[config.mk]
export PLATFORM = ihp-sg13g2
export DESIGN_NAME = control_pipeline
export DESIGN_NICKNAME = d
export VERILOG_FILES = /design/src/rtl/ctrl_pkg.sv /design/src/rtl/ctrl_stage_reg.sv /design/src/rtl/control_pipeline.sv
export SDC_FILE = /design/constraint.sdc
export NUM_CORES = 1
export LEC_CHECK = 0
export BUFFER_PORTS_ARGS = -buffer_cell sg13g2_buf_2
export CAP_MARGIN = 0
export CORE_MARGIN = 25
export CORE_UTILIZATION = 54
export DETAILED_ROUTE_END_ITERATION = 8
export GPL_TIMING_DRIVEN = 0
export PLACE_DENSITY = 0.92
export REMOVE_ABC_BUFFERS = 1
export SETUP_SLACK_MARGIN = 0.5
export SLEW_MARGIN = 15
export SYNTH_ARGS = -nofsm -noshare
export SYNTH_HDL_FRONTEND = slang
export SYNTH_HIERARCHICAL = 1
export SYNTH_SLANG_ARGS = --single-unit
[constraint.sdc]
create_clock -name clk -period 1.4 [get_ports clk]
set_clock_uncertainty 0.2 [all_clocks]
set_input_delay 0.21 -clock clk [delete_from_list [all_inputs] [get_ports clk]]
set_output_delay 0.21 -clock clk [all_outputs]
set_load 0.02 [all_outputs]
[src/rtl/ctrl_pkg.sv]
// ----------------------------------------------------------------------------
// ctrl_pkg
// Shared encodings and bundle widths for the pipelined core's control path.
//   - ResultSrc codes: which value a stage eventually writes back.
//   - Forward codes:   which source the EX operand muxes select.
//   - Control-bundle widths (register indices excluded) for the E, M and W
//     stage registers of control_pipeline.
// ----------------------------------------------------------------------------
package ctrl_pkg;

    // Write-back result source
    localparam logic [1:0] RES_ALU = 2'b00;
    localparam logic [1:0] RES_MEM = 2'b01;
    localparam logic [1:0] RES_PC4 = 2'b10;
    localparam logic [1:0] RES_IMM = 2'b11;

    // EX operand forwarding select
    localparam logic [1:0] FWD_RF  = 2'b00;
    localparam logic [1:0] FWD_WB  = 2'b01;
    localparam logic [1:0] FWD_MEM = 2'b10;

    // Control bits per stage, excluding register indices.
    // E: RegWrite, MemWrite, ResultSrc[2], Branch, Jump, Jalr, ALUSrc, ALUOp[2]
    localparam int CTRL_E_W = 10;
    // M: RegWrite, MemWrite, ResultSrc[2]
    localparam int CTRL_M_W = 4;
    // W: RegWrite, ResultSrc[2]
    localparam int CTRL_W_W = 3;

endpackage

[src/rtl/ctrl_stage_reg.sv]
// ----------------------------------------------------------------------------
// ctrl_stage_reg
// Generic pipeline stage register with synchronous clear and load enable.
// A clear (or reset) loads an all-zero bundle, i.e. a bubble.
// Ports:
//   clk   in  1  rising-edge clock
//   reset in  1  synchronous, active-high
//   en    in  1  load enable (hold when low)
//   clr   in  1  synchronous clear, wins over en
//   d     in  W  next-stage bundle
//   q     out W  registered bundle
// ----------------------------------------------------------------------------
module ctrl_stage_reg #(
    parameter int W = 8
) (
    input  logic         clk,
    input  logic         reset,
    input  logic         en,
    input  logic         clr,
    input  logic [W-1:0] d,
    output logic [W-1:0] q
);

    logic [W-1:0] data_d;
    logic [W-1:0] data_q;

    // Next bundle: clear inserts a bubble, otherwise load or hold
    always_comb begin
        data_d = data_q;
        if (clr) begin
            data_d = {W{1'b0}};
        end else if (en) begin
            data_d = d;
        end else begin
            data_d = data_q;
        end
    end

    // Stage storage with synchronous reset to a bubble
    always_ff @(posedge clk) begin
        if (reset) begin
            data_q <= {W{1'b0}};
        end else begin
            data_q <= data_d;
        end
    end

    assign q = data_q;

endmodule

[src/rtl/control_pipeline.sv]
// ----------------------------------------------------------------------------
// control_pipeline
// Consumer end of the main decoder's control word. Carries decoded controls
// ID->EX->MEM->WB, detects load-use and control hazards, drives stall/flush
// to fetch/decode and selects EX operand forwarding.
// Ports:
//   clk, reset                 rising-edge clock, synchronous active-high reset
//   *D                         decoder controls and register indices (ID)
//   ZeroE                      ALU zero flag (EX)
//   *E / *M / *W               stage copies of the controls, Rd per stage
//   PCSrcE                     taken branch or jump in EX
//   StallF, StallD, FlushD, FlushE   hazard controls
//   ForwardAE, ForwardBE       00 regfile, 01 WB result, 10 MEM ALU result
//   stall_cnt, flush_cnt       hazard counters, present only when the macro
//                              HAZARD_CNT_EN is defined
// ----------------------------------------------------------------------------
module control_pipeline
    import ctrl_pkg::*;
#(
    parameter int REG_ADDR_W = 5,
    parameter int CNT_W      = 32
) (
    input  logic                  clk,
    input  logic                  reset,
    input  logic                  RegWriteD,
    input  logic                  MemWriteD,
    input  logic                  BranchD,
    input  logic                  JumpD,
    input  logic                  JalrD,
    input  logic                  ALUSrcD,
    input  logic [1:0]            ResultSrcD,
    input  logic [1:0]            ALUOpD,
    input  logic [REG_ADDR_W-1:0] Rs1D,
    input  logic [REG_ADDR_W-1:0] Rs2D,
    input  logic [REG_ADDR_W-1:0] RdD,
    input  logic                  ZeroE,
    output logic                  RegWriteE,
    output logic                  MemWriteE,
    output logic [1:0]            ResultSrcE,
    output logic                  BranchE,
    output logic                  JumpE,
    output logic                  JalrE,
    output logic                  ALUSrcE,
    output logic [1:0]            ALUOpE,
    output logic                  RegWriteM,
    output logic                  MemWriteM,
    output logic [1:0]            ResultSrcM,
    output logic                  RegWriteW,
    output logic [1:0]            ResultSrcW,
    output logic [REG_ADDR_W-1:0] RdE,
    output logic [REG_ADDR_W-1:0] RdM,
    output logic [REG_ADDR_W-1:0] RdW,
    output logic                  PCSrcE,
    output logic                  StallF,
    output logic                  StallD,
    output logic                  FlushD,
    output logic                  FlushE,
    output logic [1:0]            ForwardAE,
    output logic [1:0]            ForwardBE
`ifdef HAZARD_CNT_EN
    ,
    output logic [CNT_W-1:0]      stall_cnt,
    output logic [CNT_W-1:0]      flush_cnt
`endif
);

    localparam int E_W = CTRL_E_W + 3 * REG_ADDR_W;
    localparam int M_W = CTRL_M_W + REG_ADDR_W;
    localparam int W_W = CTRL_W_W + REG_ADDR_W;

    logic [E_W-1:0]        e_in_s;
    logic [E_W-1:0]        e_out_s;
    logic [M_W-1:0]        m_in_s;
    logic [M_W-1:0]        m_out_s;
    logic [W_W-1:0]        w_in_s;
    logic [W_W-1:0]        w_out_s;
    logic [REG_ADDR_W-1:0] rs1_e_s;
    logic [REG_ADDR_W-1:0] rs2_e_s;
    logic                  lw_stall_s;
    logic                  pc_src_s;

    // Operand source select; MEM is the younger producer so it wins over WB.
    // x0 is hard-wired, so a write to it is never a forwarding source.
    function automatic logic [1:0] fwd_sel(
        input logic [REG_ADDR_W-1:0] rs,
        input logic                  rw_m,
        input logic [REG_ADDR_W-1:0] rd_m,
        input logic                  rw_w,
        input logic [REG_ADDR_W-1:0] rd_w
    );
        logic [1:0] sel;
        if (rs == {REG_ADDR_W{1'b0}}) begin
            sel = FWD_RF;
        end else if (rw_m && (rd_m == rs)) begin
            sel = FWD_MEM;
        end else if (rw_w && (rd_w == rs)) begin
            sel = FWD_WB;
        end else begin
            sel = FWD_RF;
        end
        return sel;
    endfunction

    // Stage bundles: pack next-stage inputs
    always_comb begin
        e_in_s = {RegWriteD, MemWriteD, ResultSrcD, BranchD, JumpD, JalrD,
                  ALUSrcD, ALUOpD, Rs1D, Rs2D, RdD};
        m_in_s = {RegWriteE, MemWriteE, ResultSrcE, RdE};
        w_in_s = {RegWriteM, ResultSrcM, RdM};
    end

    // E never stalls: while decode is held, the flush feeds it a bubble instead.
    ctrl_stage_reg #(.W(E_W)) u_stage_e (
        .clk   (clk),
        .reset (reset),
        .en    (1'b1),
        .clr   (FlushE),
        .d     (e_in_s),
        .q     (e_out_s)
    );

    ctrl_stage_reg #(.W(M_W)) u_stage_m (
        .clk   (clk),
        .reset (reset),
        .en    (1'b1),
        .clr   (1'b0),
        .d     (m_in_s),
        .q     (m_out_s)
    );

    ctrl_stage_reg #(.W(W_W)) u_stage_w (
        .clk   (clk),
        .reset (reset),
        .en    (1'b1),
        .clr   (1'b0),
        .d     (w_in_s),
        .q     (w_out_s)
    );

    assign {RegWriteE, MemWriteE, ResultSrcE, BranchE, JumpE, JalrE,
            ALUSrcE, ALUOpE, rs1_e_s, rs2_e_s, RdE} = e_out_s;
    assign {RegWriteM, MemWriteM, ResultSrcM, RdM}   = m_out_s;
    assign {RegWriteW, ResultSrcW, RdW}              = w_out_s;

    // Hazard detection: load in EX whose destination a decode source needs
    always_comb begin
        lw_stall_s = 1'b0;
        if ((ResultSrcE == RES_MEM) && (RdE != {REG_ADDR_W{1'b0}}) &&
            ((Rs1D == RdE) || (Rs2D == RdE))) begin
            lw_stall_s = 1'b1;
        end else begin
            lw_stall_s = 1'b0;
        end
    end

    // Redirect and hazard controls; a redirect kills the dependent anyway, so no stall then
    always_comb begin
        pc_src_s  = (BranchE & ZeroE) | JumpE;
        PCSrcE    = pc_src_s;
        StallF    = lw_stall_s & ~pc_src_s;
        StallD    = lw_stall_s & ~pc_src_s;
        FlushD    = pc_src_s;
        FlushE    = lw_stall_s | pc_src_s;
    end

    // EX operand forwarding
    always_comb begin
        ForwardAE = fwd_sel(rs1_e_s, RegWriteM, RdM, RegWriteW, RdW);
        ForwardBE = fwd_sel(rs2_e_s, RegWriteM, RdM, RegWriteW, RdW);
    end

`ifdef HAZARD_CNT_EN
    logic [CNT_W-1:0] stall_cnt_d;
    logic [CNT_W-1:0] stall_cnt_q;
    logic [CNT_W-1:0] flush_cnt_d;
    logic [CNT_W-1:0] flush_cnt_q;

    // Hazard counters: free-running, wrap naturally at 2^CNT_W
    always_comb begin
        stall_cnt_d = stall_cnt_q;
        flush_cnt_d = flush_cnt_q;
        if (StallD) begin
            stall_cnt_d = stall_cnt_q + {{(CNT_W-1){1'b0}}, 1'b1};
        end else begin
            stall_cnt_d = stall_cnt_q;
        end
        if (FlushE) begin
            flush_cnt_d = flush_cnt_q + {{(CNT_W-1){1'b0}}, 1'b1};
        end else begin
            flush_cnt_d = flush_cnt_q;
        end
    end

    // Counter storage
    always_ff @(posedge clk) begin
        if (reset) begin
            stall_cnt_q <= {CNT_W{1'b0}};
            flush_cnt_q <= {CNT_W{1'b0}};
        end else begin
            stall_cnt_q <= stall_cnt_d;
            flush_cnt_q <= flush_cnt_d;
        end
    end

    assign stall_cnt = stall_cnt_q;
    assign flush_cnt = flush_cnt_q;
`else
    // Counters disabled: CNT_W only sizes the optional ports
    if (CNT_W < 1) begin : g_cnt_w_unused
    end
`endif

endmodule

==> results of run 1 <==
cells in the mapped netlist, drive strengths merged:
master	n
a21oi	44
a22oi	1
and2	1
and3	2
buf	15
dfrbpq	42
inv	1
nand2	43
nand2b	43
nand3	1
nand4	1
nor2	2
nor2b	3
nor3	6
nor4	5
o21ai	2
or2	3
or4	1
tiehi	4
tielo	1
xnor2	8
xor2	21
what timing repair did:
item | 4_1_cts
pin swaps | 15
endpoints found under the setup margin | 66
setup buffers | 37
hold buffers | 25
gates resized for setup | 130
hold endpoints to repair | 25
logic make-up after synthesis:
logic type / share of synthesized area [%]
other: 0.815
buffers and inverters: 7.05
XOR/XNOR: 9.46
AND/OR/NAND/NOR: 22.3
AO/OA/AOI/OAI: 14.1
flip-flops: 46.2
metrics by stage:
step / instances / area [µm²] / setup slack, ns
CTS: 441 / 7160 / -0.106
detailed placement: 364 / 5200 / -0.287
global placement: 359 / 5170 / -0.364
floorplan: 291 / 4550 / -0.329
==> results.md, run 1 <==
* Gate Count Post-Synth at 250
* Die Y at 141 µm
* Post-synth top area share at around 46%
* Hpwl dp at around 7200 µm
* Mean Syn Cell Area at 17.8 µm²
* CTS max path bufs at 2
* YS warnings at 6
* Mapped Area at 4450 µm²
* Die width at 141 µm
* I/O pin count at 69
* H-Tree Depth at 3
* Clock sink count at 42
* Sequential element share of the synthesized area at between 40% and 50%
* Count of unique library cells instantiated by Yosys at 29
* Status: aborted with a tool error
* Num rows at 23
* Seq cells post-synth at 42
* CTS Root Cell: buf_4
* Starting Density at 56.7%
* CTS Buf Count at 9
* Largest net degree at the start of global routing at 51
* Top cells by area, synth: dfrbpq_1, a21oi_2, nand2b_1
* Initial antenna violation count at 0
* Worst_ep kind: register input
* First Err: [ERROR DPL-0033] detailed placement checks failed during check placement.
* Worst_ep grt: u_stage_e/q[18]$_SDFFE_PP0P_/D
* Quantity of I/O buffers inserted on ports at 68
* Failed at: global routing
* Area leader, netlist: dfrbpq_1
* GP Congestion at roughly 0.52
==> run 2: changes to the inputs <==
--- a/config.mk
+++ b/config.mk
@@ -8,12 +8,11 @@
 export BUFFER_PORTS_ARGS = -buffer_cell sg13g2_buf_2
 export CAP_MARGIN = 0
 export CORE_MARGIN = 25
-export CORE_UTILIZATION = 54
+export CORE_UTILIZATION = 40
 export DETAILED_ROUTE_END_ITERATION = 8
 export GPL_TIMING_DRIVEN = 0
-export PLACE_DENSITY = 0.92
+export PLACE_DENSITY_LB_ADDON = 0.15
 export REMOVE_ABC_BUFFERS = 1
-export SETUP_SLACK_MARGIN = 0.5
 export SLEW_MARGIN = 15
 export SYNTH_ARGS = -nofsm -noshare
 export SYNTH_HDL_FRONTEND = slang
==> run 2 against run 1 <==
Net effect:
- the flow now finishes, with violations (negative setup slack)
- area after synthesis is the same
- synthesized cell count is the same
==> results.md, run 2 <==
* Status: complete, but fails checks
* Failing checks: negative setup slack
* Quantity of I/O buffers inserted on ports at 68
* Hold Slack at about 0.033 ns
* Metal4 Wirelength at around 120 µm
* Critical path data required time at between 0.9 and 1 ns
* Unrepaired setup endpoints after global routing: true
* Final ANT Viol Nets at 0
* Starting Density at between 40% and 50%
* Max-cap viol count at 0
* Max reg flops at 25
* Leakage at 315 nW
* Post-synthesis xor/xnor area fraction at 9.46%
* CTS tree: done
* CP Class: reg -> out
* I/O pin count at between 60 and 70
* H-Tree Depth at 3
* Leading cell types in the layout, fill and taps excluded: buf_2, tiehi, nand2_1, a21oi_2, nand2b_1
* Seq cells post-synth at 42
* FF-to-FF End: u_stage_e/q[4]$_SDFFE_PP0P_
* DRC viols at 0
* Die width at roughly 160 µm
* Initial antenna violation count at 0
* Metal2 wire length at ~5500 µm
* CTS Root Cell: buf_4
* Critical path buffers and inverters at 2
* Fmax at 0.654 GHz
* Min cycle time layout at ~1.5 ns
* Final Hold Fails at 0
* Filler instances at 591
* Combined area of the multi-input logic cells at 2130 µm²
* Worst Hold Class: in -> reg
* GP Congestion at slightly above 0.5
* Reg2reg path depth at 7
* Initial DRT Pass Iterations at 4
* Compound-Gate Fraction of Synth Area at between 10 and 15%
* Tightest Pin Transition at between 0.2 and 0.3 ns
* Synth Flop Type: dfrbpq_1
* Slowest stage cell on the critical path: dfrbpq_2
* Pwr/cell area at 419 nW/µm²
* Gate Count Post-Synth at 250
* CP cell instances: buf_1 > xor2_1 > nor4_2 > and3_1 > and2_1 > buf_8
* Core Area at between 10000 and 15000 µm²
* CP Capture Type: output port
* Mapped Area at between 4000 and 5000 µm²
* Vias in the first global route at roughly 2200
* Clock sink count at 42
* Largest family of logic cells by synthesized area: simple AND/OR/NAND/NOR gates
* Max-fanout violation count at 0
* Die ar. at between 20000 and 25000 µm²
* Area delta synth->final at 40.4%
* Largest net degree at the start of global routing at between 50 and 60
* Post-synthesis mux area share at 0%
* R2R Setup Slk at -0.02 ns
* Critical Path Sink: ForwardBE[1]
* Ratio of cells with drive above 1 in the final layout at a little under two fifths
* Vias at roughly 2000
* FF-to-FF Start: u_stage_e/q[3]$_SDFFE_PP0P_
* Post-synth top cells: nand2_1, dfrbpq_1, a21oi_2, nand2b_1, xor2_1
* Slew headroom at approximately nine tenths
* YS warnings at 6
* GRT overflow at 0
* Tap Cells at 0
* CTS Buf Count at 9
* Post-Route WL at 9830 µm
* WL Metal3 at 4230 µm
* Tot Pwr at approximately 2.6 mW
* Area leader, netlist: dfrbpq_1
* 1st-iter DRT viols at 62
* Vias per std cell at approximately 4.7
* Register area at approximately 2100 µm²
* Crit path launch type: register
* CTS max path bufs at 2
* Slack of the critical path at -0.128 ns
* Post-synth top area share at a little under half
* Final net count at 456
* Most common cell in the netlist: nand2_1
* Hpwl dp at about 7000 µm
* Critical Path AT at ~1.1 ns
* Crit-path max cell delay at approximately 0.21 ns
* Cell family with most CP delay: simple AND/OR/NAND/NOR gates
* Clk Latency, worst-skew pair at roughly 0.24 ns
* Simple-Gate Fraction of Synth Area at about 22%
* Critical path origin: u_stage_m/q[0]$_SDFFE_PP0P_
* Top cells by area, synth: dfrbpq_1, a21oi_2, nand2b_1
* Number of cells on the critical path at 6
* Commonest non-fill, non-tap cell in the layout: buf_2
* Maximum VDD drop at 4.85 mV
* Die Y at around 160 µm
* Max-slew violations at 0
* Reg clk slew, reported paths at roughly 0.050 ns
* Antenna Cells at 0
* Peak fanout along the critical path at 4
* Num rows at 27
* Count of unique library cells instantiated by Yosys at 29
* Final worst-path cycle share at 109%
* Sequential element share of the synthesized area at a little under half
* First-pass GRT wire length at approximately 15000 µm
* WL per Instance at 22.7 µm
* All-layer global routing usage at between 5 and 6%
* Setup Viol. Count Final at 19
* Mean Syn Cell Area at 17.8 µm²
run 2: power by group:
group	total, mW	internal [mW]	switching, mW
clock network	0.540	0.249	0.291
logic	0.367	0.196	0.171
registers	1.71	1.68	0.0294
run 2: kinds of logic (layout without fill, tap and decap cells):
logic type	Yosys count	count (layout)
AOI/OAI and AO/OA	47	47
DFF	42	42
and+or+nand+nor	111	111
xor gates and xnor gates	29	29
other	5	61
buffers and inverters	16	142
run 2: worst min-delay path by stage:
| stage | start | end | slack, ns | cells past startpoint |
|---|---|---|---|---|
| final | reset | u_stage_m/q[4]$_SDFFE_PP0P_ | 0.03 | 3 |
| after global routing | reset | u_stage_m/q[4]$_SDFFE_PP0P_ | 0.02 | 3 |
| after CTS | reset | u_stage_m/q[4]$_SDFFE_PP0P_ | 0.02 | 3 |
| after detailed placement | u_stage_e/q[23]$_SDFFE_PP0P_ | u_stage_m/q[7]$_SDFFE_PP0P_ | 0.12 | 2 |
| after global placement | u_stage_e/q[23]$_SDFFE_PP0P_ | u_stage_m/q[7]$_SDFFE_PP0P_ | 0.11 | 2 |
| after floorplan | ResultSrcD[1] | u_stage_e/q[22]$_SDFFE_PP0P_ | 0.12 | 2 |
run 2: metal layers:
metal,global-route usage (%),up-vias,part of all wire (%)
Metal1,-,1149,-
Metal2,14.8,856,56
Metal3,8.87,21,43
Metal4,0,0,1.2
Metal5,0,-,0
run 2: cell type report:
class | count | area share (%)
tie cells | 61 | 7.08
inverters | 1 | 0.0871
clock inverters | 6 | 0.522
clock buffers | 9 | 2.09
repair buffers | 126 | 22.6
flip-flops and latches | 42 | 33.6
multi-input cells | 187 | 34.1
run 2: stage by stage:
step / setup WS [ns] / TNS [ns] / instance area, µm² / cells / utilization [%]
after floorplan: -0.329 / -7.99 / 4550 / 291 / -
after global placement: -0.456 / -10.94 / 5170 / 359 / 48.4
after detailed placement: -0.552 / -7.92 / 5200 / 364 / 48.7
after CTS: -0.106 / -1.03 / 6170 / 425 / 57.8
after global routing: -0.217 / -2.35 / 6250 / 432 / 58.5
final: -0.128 / -0.720 / 6250 / 432 / 58.5
run 2: worst min-delay path, delay by kind of cell:
family | cells | cell delay [ns]
AND/OR/NAND/NOR | 1 | 0.11
buffers and inverters | 1 | 0.08
AO/OA/AOI/OAI | 1 | 0.04
run 2: what timing repair did:
| item | in CTS | in global routing |
|---|---|---|
| resized for setup | 46 | 8 |
| setup buffers | 22 | 8 |
| pin swaps | 15 | 14 |
| endpoints found under the setup margin | 30 | 32 |
| hold buffers | 25 | 0 |
| hold endpoints to repair | 25 | 0 |
Power figures use the tool's default switching activity.
==> run 3: changes to the inputs <==
--- a/config.mk
+++ b/config.mk
@@ -16,5 +16,4 @@
 export SLEW_MARGIN = 15
 export SYNTH_ARGS = -nofsm -noshare
 export SYNTH_HDL_FRONTEND = slang
-export SYNTH_HIERARCHICAL = 1
 export SYNTH_SLANG_ARGS = --single-unit
==> run 3 against run 2 <==
Net effect:
- non-clock buffer count shrank 5
- the flow still finishes with violations (negative setup slack)
- maximum frequency shrank 0.23%
- sequential power is essentially flat
- synthesized cell count shrank 25%
==> results.md, run 3 <==
* Quantity of I/O buffers inserted on ports at about 70
* Area leader, netlist: dfrbpq_1
* DRC viols at 0
* Starting Density at 42.5%
* Status: complete, but fails checks
* Compound-Gate Fraction of Synth Area at 1.04%
* CTS tree: done
* Ratio of cells with drive above 1 in the final layout at a little under two fifths
* Initial DRT Pass Iterations at 4
* First-pass GRT wire length at 11600 µm
* Final TNS setup at -0.564 ns
* CTS Root Cell: buf_4
* Vias in the first global route at about 1700
* Setup Viol. Count Final at 14
* Post-Place Cell Area at ~4400 µm²
* Final net count at between 300 and 400
* Max reg flops at 25
* Worst Hold Class: reg -> reg
* Tightest Pin Transition at 0.223 ns
* Final non-filler cell total at 345
* Top cells by area, synth: dfrbpq_1, nor3_2, xor2_1
* Most common cell in the netlist: dfrbpq_1
* Post-synthesis xor/xnor area fraction at 11.9%
* FF-to-FF Start: u_stage_e.q[1]$_SDFF_PP0_
* Critical Path AT at ~1.1 ns
* YS warnings at 1
* Unrepaired setup endpoints after global routing: true
* Post-synthesis mux area share at 0%
* GRT overflow at 0
* Final worst-path cycle share at 109%
* Post-Route WL at about 7600 µm
* WL per Instance at 22.1 µm
* All-layer global routing usage at roughly 5.1%
* CTS Buf Count at 9
* Slew headroom at between 90% and 100%
* Slack of the critical path at -0.132 ns
* Antenna Cells at 0
* Clk Latency, worst-skew pair at around 0.23 ns
* Critical path origin: u_stage_e.q[1]$_SDFF_PP0_
* Hpwl dp at approximately 5700 µm
* H-Tree Depth at 3
* Post-synth top area share at roughly 56%
* 1st-iter DRT viols at between 80 and 90
* Initial antenna violation count at 0
* Max-fanout violation count at 0
* Sequential element share of the synthesized area at 56.2%
* Commonest non-fill, non-tap cell in the layout: buf_2
* Synth Flop Type: dfrbpq_1
* CP Capture Type: output port
* Count of unique library cells instantiated by Yosys at 20
* Core Area at about 8600 µm²
* CTS max path bufs at 2
* Final Hold Fails at 0
* Crit path launch type: register
* Reg clk slew, reported paths at 0.04 ns
* Critical path data required time at roughly 1 ns
* Gate Count Post-Synth at about 190
* Cells after DPL at around 290
* Largest family of logic cells by synthesized area: simple AND/OR/NAND/NOR gates
* Failing checks: negative setup slack
* Num rows at 24
* Finished Cell Area at 5300 µm²
* Peak fanout along the critical path at 5
* Clock sink count at between 40 and 50
* Mean Syn Cell Area at around 20 µm²
* Worst hold path startpoint: u_stage_e.q[23]$_SDFF_PP0_
* Area delta synth->final at 44.8%
* Vias at ~1500
* Final ANT Viol Nets at 0
* Die Y at approximately 150 µm
* GP Congestion at 0.507
* I/O pin count at between 60 and 70
* Max-slew violations at 0
* CP Class: reg -> out
* Vias per std cell at about 4.3
* Largest net degree at the start of global routing at 9
* Seq cells post-synth at 42
* Fmax at between 0.6 and 0.7 GHz
* Pwr/cell area at slightly below 500 nW/µm²
* Post-synth top cells: dfrbpq_1, inv_1, nor2b_1
* Simple-Gate Fraction of Synth Area at 20.8%
* Die width at approximately 150 µm
* Die ar. at about 21000 µm²
* Tap Cells at 0
* Mapped Area at between 3000 and 4000 µm²
* Leading cell types in the layout, fill and taps excluded: buf_2, tiehi, inv_1, dlygate4sd3_1
* Max-cap viol count at 0
* Maximum VDD drop at roughly 3.7 mV
* Leakage at between 200 and 250 nW
* Min cycle time layout at 1.53 ns
run 3: critical path: stages, from the launching register on:
cell and delay, ns:
dfrbpq_2 0.21, xor2_1 0.11, nor3_2 0.10, a22oi_1 0.11
o21ai_1 0.11, buf_2 0.11, buf_8 0.08, buf_16 0.06
run 3: logic make-up after synthesis:
group,after synthesis
xor gates and xnor gates,30
and+or+nand+nor,65
other,1
DFF,42
buffers and inverters,45
AOI/OAI and AO/OA,4
run 3: repair_timing:
action,CTS,global route
hold buffers,25,0
setup endpoints to repair,22,32
resized for setup,27,13
setup buffers,11,6
cloned,0,0
hold endpoints to repair,25,0
pin swaps,11,7
run 3: layout make-up:
cell class	instances	area, µm²
fill	463	3320
sequential	42	2090
timing repair buffer	121	1330
multi-input combinational	99	1280
tie	42	305
inverter	26	142
clock buffer	9	131
clock inverter	6	32.7
run 3: worst paths after layout:
path         slack, ns  cells past startpoint                          to
max              -0.13                      7                      FlushE
min               0.07                      1   u_stage_m.q[7]$_SDFF_PP0_
max reg2reg      -0.06                      7  u_stage_e.q[15]$_SDFF_PP0_
min reg2reg       0.07                      1   u_stage_m.q[7]$_SDFF_PP0_
run 3: power breakdown:
part / internal (mW) / switching, mW
registers: 1.70 / 0.0323
clock network: 0.249 / 0.276
logic: 0.190 / 0.161
total: 2.14 / 0.469
run 3: routing by layer:
layer | track usage (%) | vias to the layer above | share of wire [%] | wire, µm
Metal1 | - | 884 | - | -
Metal2 | 12.6 | 609 | 54 | 4140
Metal4 | 0 | 0 | 0.079 | 6
Metal3 | 8.38 | 2 | 46 | 3480
Metal5 | 0 | - | 0 | 0
run 3: through the flow:
| stage | utilization, % | power, mW | setup slack [ns] | hold slack (ns) |
|---|---|---|---|---|
| final | 61.5 | 2.61 | -0.132 | 0.0714 |
| after global routing | 61.5 | 2.72 | -0.246 | 0.0891 |
| after CTS | 60.2 | 2.61 | -0.168 | 0.0751 |
| after detailed placement | 51.5 | 2.01 | -0.242 | 0.0629 |
| after global placement | 50.5 | 2.00 | -1.27 | 0.0574 |
| after floorplan | - | 1.89 | -0.733 | 0.0628 |
==> run 4: changes to the inputs <==
==> constraint.sdc (replaced) <==
create_clock -name clk -period 1.4 [get_ports clk]
set_clock_uncertainty 0.2 [all_clocks]
set_input_delay 0.28 -clock clk [delete_from_list [all_inputs] [get_ports clk]]
set_output_delay 0.28 -clock clk [all_outputs]
set_load 0.02 [all_outputs]
==> run 4 against run 3 <==
Net effect:
- the flow still finishes with violations (negative setup slack)
- worst setup slack worse by 0.076 ns
- final cell count fell by 0.87%
- worst hold slack got worse by 0.052 ns
- cell area is 0.92% lower
- via count rose by 0.67%
- global-route usage down 0.093 points
- die area did not move
- register-to-register slack about the same
- sequential power barely moved
- clock power barely moved
- flip-flop and latch count is the same
- critical endpoint unchanged
- largest cell class unchanged
==> results.md, run 4 (synthesis gave the netlist of run 3 again) <==
* All-layer global routing usage at 5.03%
* First-pass GRT wire length at 11300 µm
* Post-Place Cell Area at approximately 4400 µm²
* Slew headroom at between 90% and 100%
* Final net count at approximately 370
* Critical path buffers and inverters at 3
* Critical path data required time at a little over 0.9 ns
* Cells after DPL at roughly 290
* Hpwl dp at ~5700 µm
* Max-cap viol count at 0
* Status: complete, but fails checks
* Crit path launch type: register
* Maximum VDD drop at about 5.6 mV
* Tot Pwr at about 2.6 mW
* Sequential Power Share at between 60 and 70%
* Critical path origin: u_stage_e.q[1]$_SDFF_PP0_
* Filler instances at between 400 and 500
* 1st-iter DRT viols at 83
* Clock sink count at 42
* Finished Cell Area at roughly 5300 µm²
* Final TNS setup at -1.10 ns
* Final Hold Fails at 0
* Cell family with most CP delay: buffers and inverters
* Vias per std cell at about 4.4
* Initial antenna violation count at 0
* Die width at approximately 150 µm
* Peak fanout along the critical path at 5
* Fmax at 0.622 GHz
* Max-slew violations at 0
* GP Congestion at between 0.5 and 0.6
* CTS Buf Count at 9
* Final worst-path cycle share at 115%
* Worst Hold Class: in -> reg
* Combinational Power Share at 13.3%
* Antenna Cells at 0
* WL per Instance at around 22 µm
* Commonest non-fill, non-tap cell in the layout: buf_2
* Largest net degree at the start of global routing at 9
* Quantity of I/O buffers inserted on ports at between 60 and 70
* P_sw at 0.470 mW
* FF-to-FF Start: u_stage_e.q[1]$_SDFF_PP0_
* H-Tree Depth at 3
* Combined area of the multi-input logic cells at 1280 µm²
* Critical Path AT at about 1.1 ns
* Worst hold path startpoint: Rs1D[1]
* Tap Cells at 0
* Die ar. at approximately 21000 µm²
* Register area at 2090 µm²
* Int Pwr at 2.13 mW
* Vias in the first global route at between 1500 and 2000
* Initial DRT Pass Iterations at 4
* Max reg flops at 25
* CTS max path bufs at 2
* CP Class: reg -> out
* GRT overflow at 0
* Clk Latency, worst-skew pair at between 0.2 and 0.25 ns
* Final non-filler cell total at between 300 and 400
* Tightest Pin Transition at 0.223 ns
* DRC viols at 0
* Vias at 1505
* Dpl ws at -0.382 ns
* Area delta synth->final at 43.4%
* Setup Viol. Count Final at 14
* Die Y at approximately 150 µm
* Starting Density at between 40% and 50%
* Pwr/cell area at between 400 and 500 nW/µm²
* Max-fanout violation count at 0
* Reg clk slew, reported paths at 0.05 ns
* Leakage at about 240 nW
* Clock power share at approximately 20%
* Leading cell types in the layout, fill and taps excluded: buf_2, tiehi, inv_1, nor3_2, dfrbpq_1
* Slowest stage cell on the critical path: dfrbpq_2
* Final ANT Viol Nets at 0
* Crit-path max cell delay at about 0.21 ns
* Slack of the critical path at -0.208 ns
* Num rows at 24
* CP cell instances: xor2_1 > nor3_2 > a22oi_1 > o21ai_1 > buf_2 > buf_8 > buf_16
* Switching share of power at a little under a fifth
* Failing checks: negative setup slack
* CP Capture Type: output port
* I/O pin count at 69
* CTS Root Cell: buf_4
* Min cycle time layout at 1.61 ns
* Core Area at 8620 µm²
* Unrepaired setup endpoints after global routing: true
* Post-Route WL at 7620 µm
* Ratio of cells with drive above 1 in the final layout at ~38%
* CTS tree: done
[run 4: layout make-up]
class                           instances  area share [%]
Clock buffer                            9            2.49
Timing Repair Buffer                  118            24.3
Inverter                               26            2.69
Multi-Input combinational cell         99            24.3
Tie cell                               42            5.80
Clock inverter                          6           0.622
Sequential cell                        42            39.8
[run 4: metrics by stage]
stage / hold WS [ns] / utilization, %
global placement: 0.0574 / 50.5
CTS: 0.000485 / 57.4
finish: 0.0189 / 60.9
floorplan: 0.117 / -
detailed placement: 0.0629 / 51.5
global route: 0.00139 / 60.9
[run 4: timing repair]
action | CTS | global route
setup endpoints to repair | 22 | 32
pin swaps | 11 | 7
setup buffers | 11 | 6
hold buffers | 10 | 12
gates cloned | 0 | 0
endpoints found under the hold margin | 10 | 12
gates resized for setup | 27 | 13
[run 4: metal layers]
metal	wire length, µm	vias up	GRT usage [%]
Metal1	-	881	-
Metal4	6	0	0
Metal2	4110	622	12.1
Metal3	3500	2	8.44
Metal5	0	-	0
[run 4: final timing paths]
| path | depth (start not counted) | slack, ns | endpoint |
|---|---|---|---|
| max | 7 | -0.21 | FlushE |
| min reg2reg | 1 | 0.07 | u_stage_m.q[7]$_SDFF_PP0_ |
| min | 3 | 0.02 | u_stage_e.q[11]$_SDFF_PP0_ |
| max reg2reg | 7 | -0.06 | u_stage_e.q[15]$_SDFF_PP0_ |
[run 4: power groups by stage]
stage	combinational [mW]	clock, mW	sequential [mW]
3_5_place_dp	0.262	0	1.74
5_1_grt	0.381	0.600	1.73
3_3_place_gp	0.255	0	1.74
2_1_floorplan	0.132	0	1.76
6_report	0.347	0.526	1.73
4_1_cts	0.311	0.547	1.73
[run 4: worst min-delay path, cell delays in order]
cell and delay (ns):
buf_2 0.07, inv_1 0.04, nor3_2 0.03
